===== src/rtl/instr_mem_prog.sv =====
// Word-organised instruction memory with NOP-fill initialiser, runtime program-load port
// and a registered fetch port with stall hold and fault reporting.
module instr_mem_prog #(
   parameter int unsigned DEPTH_WORDS = 64,
   parameter logic [31:0] NOP_WORD    = 32'h00000013,
   parameter logic [31:0] RESET_PC    = 32'h00000000
) (
   input  logic                           clk,
   input  logic                           reset,
   input  logic                           clear_req,
   output logic                           init_done,
   input  logic                           prog_en,
   input  logic                           prog_valid,
   output logic                           prog_ready,
   input  logic [$clog2(DEPTH_WORDS)-1:0] prog_addr,
   input  logic [31:0]                    prog_data,
   input  logic                           fetch_req,
   input  logic [31:0]                    fetch_pc,
   input  logic                           fetch_stall,
   output logic                           fetch_valid,
   output logic [31:0]                    fetch_instr,
   output logic                           fetch_fault
);

   localparam int unsigned ADDR_W = $clog2(DEPTH_WORDS);
   localparam logic [ADDR_W-1:0] LAST_IDX = ADDR_W'(DEPTH_WORDS - 1);

   localparam logic [1:0] ST_INIT = 2'd0;
   localparam logic [1:0] ST_RUN  = 2'd1;
   localparam logic [1:0] ST_LOAD = 2'd2;

   if (DEPTH_WORDS < 4 || (DEPTH_WORDS & (DEPTH_WORDS - 1)) != 0 ||
       RESET_PC[1:0] != 2'b00) begin : g_param_check
      $error("instr_mem_prog: DEPTH_WORDS must be a power of two >= 4, RESET_PC word aligned");
   end

   logic [1:0]        state_q, state_d;
   logic [ADDR_W-1:0] cnt_q, cnt_d;
   logic              mem_we;
   logic [ADDR_W-1:0] mem_waddr;
   logic [31:0]       mem_wdata;
   logic [31:0]       mem [DEPTH_WORDS];

   logic              valid_q, valid_d;
   logic              fault_q, fault_d;
   logic [31:0]       instr_q, instr_d;
   logic              pc_fault;
   logic [ADDR_W-1:0] pc_idx;

   assign init_done  = (state_q == ST_RUN) || (state_q == ST_LOAD);
   assign prog_ready = (state_q == ST_LOAD) && prog_en;

   always_comb begin
      state_d   = state_q;
      cnt_d     = cnt_q;
      mem_we    = 1'b0;
      mem_waddr = cnt_q;
      mem_wdata = NOP_WORD;
      case (state_q)
         ST_INIT: begin
            mem_we = 1'b1;
            cnt_d  = cnt_q + 1'b1;
            if (cnt_q == LAST_IDX) begin
               state_d = ST_RUN;
               cnt_d   = '0;
            end
         end
         ST_RUN: begin
            if (clear_req) begin
               state_d = ST_INIT;
            end else if (prog_en) begin
               state_d = ST_LOAD;
            end
         end
         ST_LOAD: begin
            if (prog_valid && prog_ready) begin
               mem_we    = 1'b1;
               mem_waddr = prog_addr;
               mem_wdata = prog_data;
            end
            if (!prog_en) begin
               state_d = ST_RUN;
            end
         end
         default: state_d = ST_INIT;
      endcase
   end

   always_ff @(posedge clk or negedge reset) begin
      if (!reset) begin
         state_q <= ST_INIT;
         cnt_q   <= '0;
      end else begin
         state_q <= state_d;
         cnt_q   <= cnt_d;
      end
   end

   // No reset term so the array maps to RAM; writes are suppressed while reset is held.
   always_ff @(posedge clk) begin
      if (mem_we && reset) begin
         mem[mem_waddr] <= mem_wdata;
      end
   end

   assign pc_fault = (fetch_pc[1:0] != 2'b00) || (|fetch_pc[31:ADDR_W+2]);
   assign pc_idx   = fetch_pc[ADDR_W+1:2];

   always_comb begin
      valid_d = valid_q;
      fault_d = fault_q;
      instr_d = instr_q;
      // Leaving RUN (or not in it) clears valid/fault even under stall.
      if (state_q != ST_RUN || state_d != ST_RUN) begin
         valid_d = 1'b0;
         fault_d = 1'b0;
      end else if (!fetch_stall) begin
         if (fetch_req) begin
            valid_d = 1'b1;
            fault_d = pc_fault;
            instr_d = pc_fault ? NOP_WORD : mem[pc_idx];
         end else begin
            valid_d = 1'b0;
            fault_d = 1'b0;
         end
      end
   end

   always_ff @(posedge clk or negedge reset) begin
      if (!reset) begin
         valid_q <= 1'b0;
         fault_q <= 1'b0;
         instr_q <= NOP_WORD;
      end else begin
         valid_q <= valid_d;
         fault_q <= fault_d;
         instr_q <= instr_d;
      end
   end

   assign fetch_valid = valid_q;
   assign fetch_fault = fault_q;
   assign fetch_instr = instr_q;

endmodule

===== config.mk =====
export PLATFORM = asap7
export DESIGN_NAME = instr_mem_prog
export DESIGN_NICKNAME = d
export VERILOG_FILES = /design/src/rtl/instr_mem_prog.sv
export SDC_FILE = /design/constraint.sdc
export NUM_CORES = 2
export LEC_CHECK = 0
export ABC_AREA = 1
export BUFFER_PORTS_ARGS = -buffer_cell BUFx2_ASAP7_75t_R
export CAP_MARGIN = 20
export CELL_PAD_IN_SITES_DETAIL_PLACEMENT = 1
export CELL_PAD_IN_SITES_GLOBAL_PLACEMENT = 2
export CORE_AREA = 0.8 0.8 61.8 62
export CORNER = WC
export CTS_BUF_LIST = BUFx2_ASAP7_75t_R BUFx4_ASAP7_75t_R BUFx8_ASAP7_75t_R
export CTS_CLUSTER_SIZE = 16
export DETAILED_ROUTE_END_ITERATION = 8
export DIE_AREA = 0 0 62.6 62.8
export PLACE_DENSITY_LB_ADDON = 0.1
export SETUP_SLACK_MARGIN = 15.0
export SYNTH_ARGS = -nofsm -noshare
export SYNTH_HDL_FRONTEND = slang
export SYNTH_SLANG_ARGS = --single-unit

===== constraint.sdc =====
# times in ps, capacitances in fF
create_clock -name clk -period 1060 [get_ports clk]
set_input_delay 53 -clock clk [delete_from_list [all_inputs] [get_ports clk]]
set_output_delay 53 -clock clk [all_outputs]
set_load 2 [all_outputs]

Word-level counts from Yosys, hierarchy flattened
Memories as Yosys holds them, arrays and structs flattened.
Index checks and enable logic that the tools add are counted.
{ "word_totals": {"register_bits": 42, "latchBits": 0, "ram_bits": 2048, "rom_bits": 0, "inputBits": 77, "output_inout_bits": 36, "elab_cells": 46, "memories": 1} }
{ "op_classes": {"add_sub_neg": 1, "multipliers": 0, "div": 0, "n_lt_le_gt_ge": 0, "eq_ne": 6, "shifts": 0, "muxes": 21, "bitwise_logic": 2, "reduce_logical": 10} }
{ "mem_list": {"columns": ["name", "words", "width", "rd", "rd_clocked_by_memory_dff", "wr", "line_no", "source"], "rows": [
  ["mem", 64, 32, 1, 0, 1, "42", "logic [31:0] mem [DEPTH_WORDS];"]
]} }
{ "ops": {"columns": ["op", "count"], "rows": [
  ["2-to-1 mux 32 bit", 3],
  ["OR reduction 24 bit", 1],
  ["2-to-1 mux 6 bit", 3],
  ["2-to-1 mux 1 bit", 9],
  ["2-to-1 mux 2 bit", 4],
  ["adder 6 x 1 -> 6 bit (second input constant)", 1],
  ["== test 6 bit (second input constant)", 1],
  ["!= test 2 x 1 -> 1 bit (second input constant)", 3],
  ["case mux 2 bit (3 select lines)", 1],
  ["logical AND 1 bit", 3],
  ["logical OR 1 bit", 3],
  ["AND reduction 3 bit", 1],
  ["== test 2 x 1 -> 1 bit (second input constant)", 1],
  ["== test 2 bit (second input constant)", 1],
  ["logical NOT 2 bit", 1],
  ["NOT 1 bit", 2],
  ["case mux 1 bit (2 select lines)", 1],
  ["nonzero test 2 bit", 1]
]} }

Depth between registers and ports, before layout
{ "logic_depth": {"word_depth": 8, "mapped_depth": 13, "ltp_nobuf": 10} }

Worst setup path after synthesis
OpenSTA, ideal clock, no wires.
{ "synth_path": {"path_type": "register to register", "from": "register state_q[1]", "to": "memory mem[15][21]", "setup_time_ps": 29.9, "t_arrival_ps": 569.2, "required_ps": 1030.1, "slack_ps": 460.9, "stages_incl_launch_ff": 14, "path_buffers": 3, "synth_period_minus_slack_ps": 599.1, "path_cell_list": "DFFASRHQNx1 > INVx1 > NAND2x1 > OR3x2 > BUFx3 > NAND2x1 > NAND2x2 > NAND2x2 > NOR2x2 > INVx2 > BUFx3 > BUFx2 > OAI21x1 > OAI21x1"} }
{ "synth_via": {"elab_chain_cells": 8, "word_cells_on_any_way": 13, "classes_between": "eq/ne: 1; mux: 8; reduce/logical: 4"} }
{ "synth_rtl": {"columns": ["item", "line_no", "source"], "rows": [
  ["start: declaration", "37", "logic [1:0] state_q, state_d;"],
  ["start signal: assignment", "94", "state_q <= state_d;"],
  ["== test 2 bit", "51, 59", null],
  ["logical AND 1 bit", "51", "assign prog_ready = (state_q == ST_LOAD) && prog_en;"],
  ["logical AND 1 bit", "76", "if (prog_valid && prog_ready) begin"],
  ["2-to-1 mux 1 bit", "76", null],
  ["case mux 1 bit (2 select lines)", "59", "case (state_q)"],
  ["logical AND 1 bit", "101", "if (mem_we && reset) begin"],
  ["2-to-1 mux 1 bit", "101", null],
  ["2-to-1 mux 1 bit (implied by the code)", "102", "mem[mem_waddr] <= mem_wdata;"],
  ["end: declaration", "42", null]
]} }
Parallel ways exist; a longest one is shown, timed or not.

Final worst setup path
{ "layout_path": {"from": "register state_q[1]", "to": "memory mem[22][22]"} }
Same word-level chain as after synthesis.

==> impl_metrics.py <==
metrics = {
    "outcome": {
        "violations": "max-slew violations",
        "status": "finished with violations",
    },
    "detailed_routing": {
        "routed_wl_um": 52100,
        "m4WireLength_um": 4630,
        "drt_iter0_markers": 1518,
        "ant_nets": 0,
        "wl_m2_um": 20700,
        "viasPerCell": 8.78,
        "m3WireLength_um": 25900,
        "drc": 0,
        "via_count": 124000,
        "drt_pre_antenna_iters": 4,
        "wl_per_cell_um": 3.70,
    },
    "final_layout": {
        "syn_to_final_growth_pct": 3.78,
        "fillerInstances": 23700,
        "diodes": 0,
        "seq_area_sq_um": 613,
        "final_layout_size_suffix_gt1_share_pct": 14.1,
        "multiInputGateArea_sq_um": 864,
        "finish.utilization_pct": 46.5,
        "finalNetCount": 13300,
    },
    "place": {
        "routabilityCongestion": 0.578,
        "hpwl_um": 32500,
        "port_buffers": 112,
        "place_ws_ps": 195,
    },
    "yosys": {
        "synthFlopType": "DFFHQNx1",
        "syn_area_per_cell_sq_um": 0.124,
        "ys_ff_latch": 2090,
        "syn_area_sq_mm": 0.00167,
        "synth.most_common_cell": "OAI21x1",
        "netlist_top_cells_area": "DFFHQNx1, OAI21x1, INVx1",
        "synthCells": 13400,
        "postSynth.asyncResetShare_pct": 2.01,
        "synth_largest_area_cell": "DFFHQNx1",
        "ys_warn_count": 1,
        "yosysUniqueCellTypes": 31,
        "synth_top_area_share_pct": 35.8,
        "ys_top_cells_by_count": "OAI21x1, INVx1, DFFHQNx1, BUFx2, NOR2x1",
        "synth_seq_area_share_pct": 36.8,
    },
    "die": {
        "fp.dieH_um": 62.8,
        "num_io_pins": 113,
        "die_area_sq_mm": 0.00393,
        "die_w_um": 62.6,
        "start_util_pct": 44.8,
        "core_sq_mm": 0.00372,
        "placementRows": 226,
    },
    "clocking": {
        "cts_buffer_depth": 4,
        "cts_made_buffers": 286,
        "ctsResizeCount": 0,
        "clkTransAtPathRegs_ps": 22,
        "cts.htree.levels": 5,
        "cts_tree": "done",
        "clock_latency_ps": 190,
        "cts_root_buffer": "BUFx8",
        "cts_sinks": 2090,
    },
    "sta": {
        "worst_slew_pin_slew_ps": 327,
        "period_share_pct": 85.1,
        "setup_viol": 0,
        "hold_slack_ps": 27.2,
        "hold_viol_final": 0,
        "relSlewSlack_pct": -2.26,
        "rsz0062_at_grt": "no",
        "fmax_mhz": 1110,
        "layout_min_cycle_time_ps": 902,
        "setup_tns_ps": 0,
        "slew_viol_final": 34,
        "fin_skew_ps": 15.0,
        "setup_slack_ps": 158,
    },
    "power": {
        "finalPower_w": 0.00530,
        "peakVddDrop_uv": 1790,
        "powerDensity_mw_per_mm2": 3070,
        "p_leak_nw": 21100,
    },
    "critical_path": {
        "worst-endpoint-required_ps": 1226,
        "worst_setup_path_end_kind": "register",
        "cp_max_fo": 60,
        "critical_path_class": "register to register",
        "cp-start-kind": "register",
        "crit_arrival_ps": 1068,
    },
    "grt": {
        "grt_use_total_pct": 15.5,
        "grt_pass1_wl_um": 73500,
        "grt_remaining_overflow": 0,
        "grt_max_degree": 72,
        "grt_pass1_vias": 111000,
    },
    "flow_run": {
        "cap_violations": 0,
    },
    "min_path": {
        "hp-class": "input port to register",
    },
}
==> logic make-up (layout without fill, tap and decap cells) <==
group,count (synthesis),in the layout,share of synthesized area [%]
AO/OA/AOI/OAI,6468,6468,43.9
XOR/XNOR,6,6,0.0577
buffers and inverters,3404,3336,11.4
flip-flops,2090,2090,36.8
other,1,42,0.00262
AND/OR/NAND/NOR,1449,1449,7.84
==> path summary, 6_finish.rpt <==
| check | from | endpoint | slack [ps] | cells past startpoint |
|---|---|---|---|---|
| hold / removal | prog_data[8] | mem[21][8] | 27 | 6 |
| min in group asynchronous | reset | fetch_instr[14] | 38 | 6 |
| setup / recovery | state_q[1] | mem[22][22] | 158 | 12 |
| max in group asynchronous | reset | fetch_instr[0] | 889 | 6 |
| setup reg to reg | state_q[1] | mem[22][22] | 158 | 12 |
| hold reg to reg | mem[33][31] | mem[33][31] | 90 | 3 |
==> where the power goes <==
part	total, W	switching, W	leakage, nW	internal [W]
registers	0.00209	0.0000448	5270	0.00204
clock network	0.00165	0.000701	1270	0.000947
logic	0.00157	0.00122	14600	0.000335
total	0.00530	0.00196	21100	0.00332
==> worst max-delay path: stages (launching register included) <==
cell	delay [ps]
DFFASRHQNx1	116
INVx1	29
NAND2x1	25
OR3x2	95
NAND2x1	31
OA21x2	76
INVx2	63
NAND2x2	42
BUFx5	91
BUFx5	159
OAI21x1	41
OAI21x1	18
BUFx2	34
==> placed cells by master, fill, tap and decap left out, drive strengths merged <==
cell type	instances
OR4	5
NAND3	5
AOI21	331
AOI22	82
INV	2141
OA21	537
XOR2	6
NOR2	714
OAI21	4818
DFFASRHQN	42
NOR3	9
OR3	5
OR2	3
AND2	42
AOI211	38
BUF	1195
NAND2	644
DFFHQN	2048
AND3	22
AO21	658
TIEHI	42
AO22	2
OAI22	2
==> cell type report <==
cell class / count / share of cell area, %
inverter: 2116 / 5.38
multi-input combinational: 7923 / 49.9
tie: 42 / 0.106
clock buffer: 446 / 3.95
tap: 680 / 1.15
clock inverter: 25 / 0.104
sequential: 2090 / 35.4
timing repair buffer: 749 / 3.94
==> layer usage <==
layer | GRT usage (%) | up-vias | share of wire (%)
M1 | - | 43200 | -
M7 | 0 | - | 0.025
M5 | 1.59 | 4 | 1.4
M6 | 0 | 2 | 0
M2 | 37.6 | 73600 | 40
M3 | 32.6 | 6216 | 50
M4 | 3.31 | 592 | 8.9
==> sequential cells by signal, summed over array words and instances (netlist names) <==
register,count
mem,2048
fetch_instr,32
cnt_q,6
state_q,2
fetch_fault,1
fetch_valid,1
==> through the flow <==
stage	std cells	instance area, sq um
3_3_place_gp	13500	1650
2_1_floorplan	13500	1670
3_5_place_dp	13500	1650
5_1_grt	14100	1730
4_1_cts	14100	1730
6_report	14100	1730
==> repair_timing <==
action / CTS / global route
endpoints found under the hold margin: 263 / 0
setup buffers: 0 / 0
hold buffers: 103 / 0
Power figures use the tool's default switching activity.
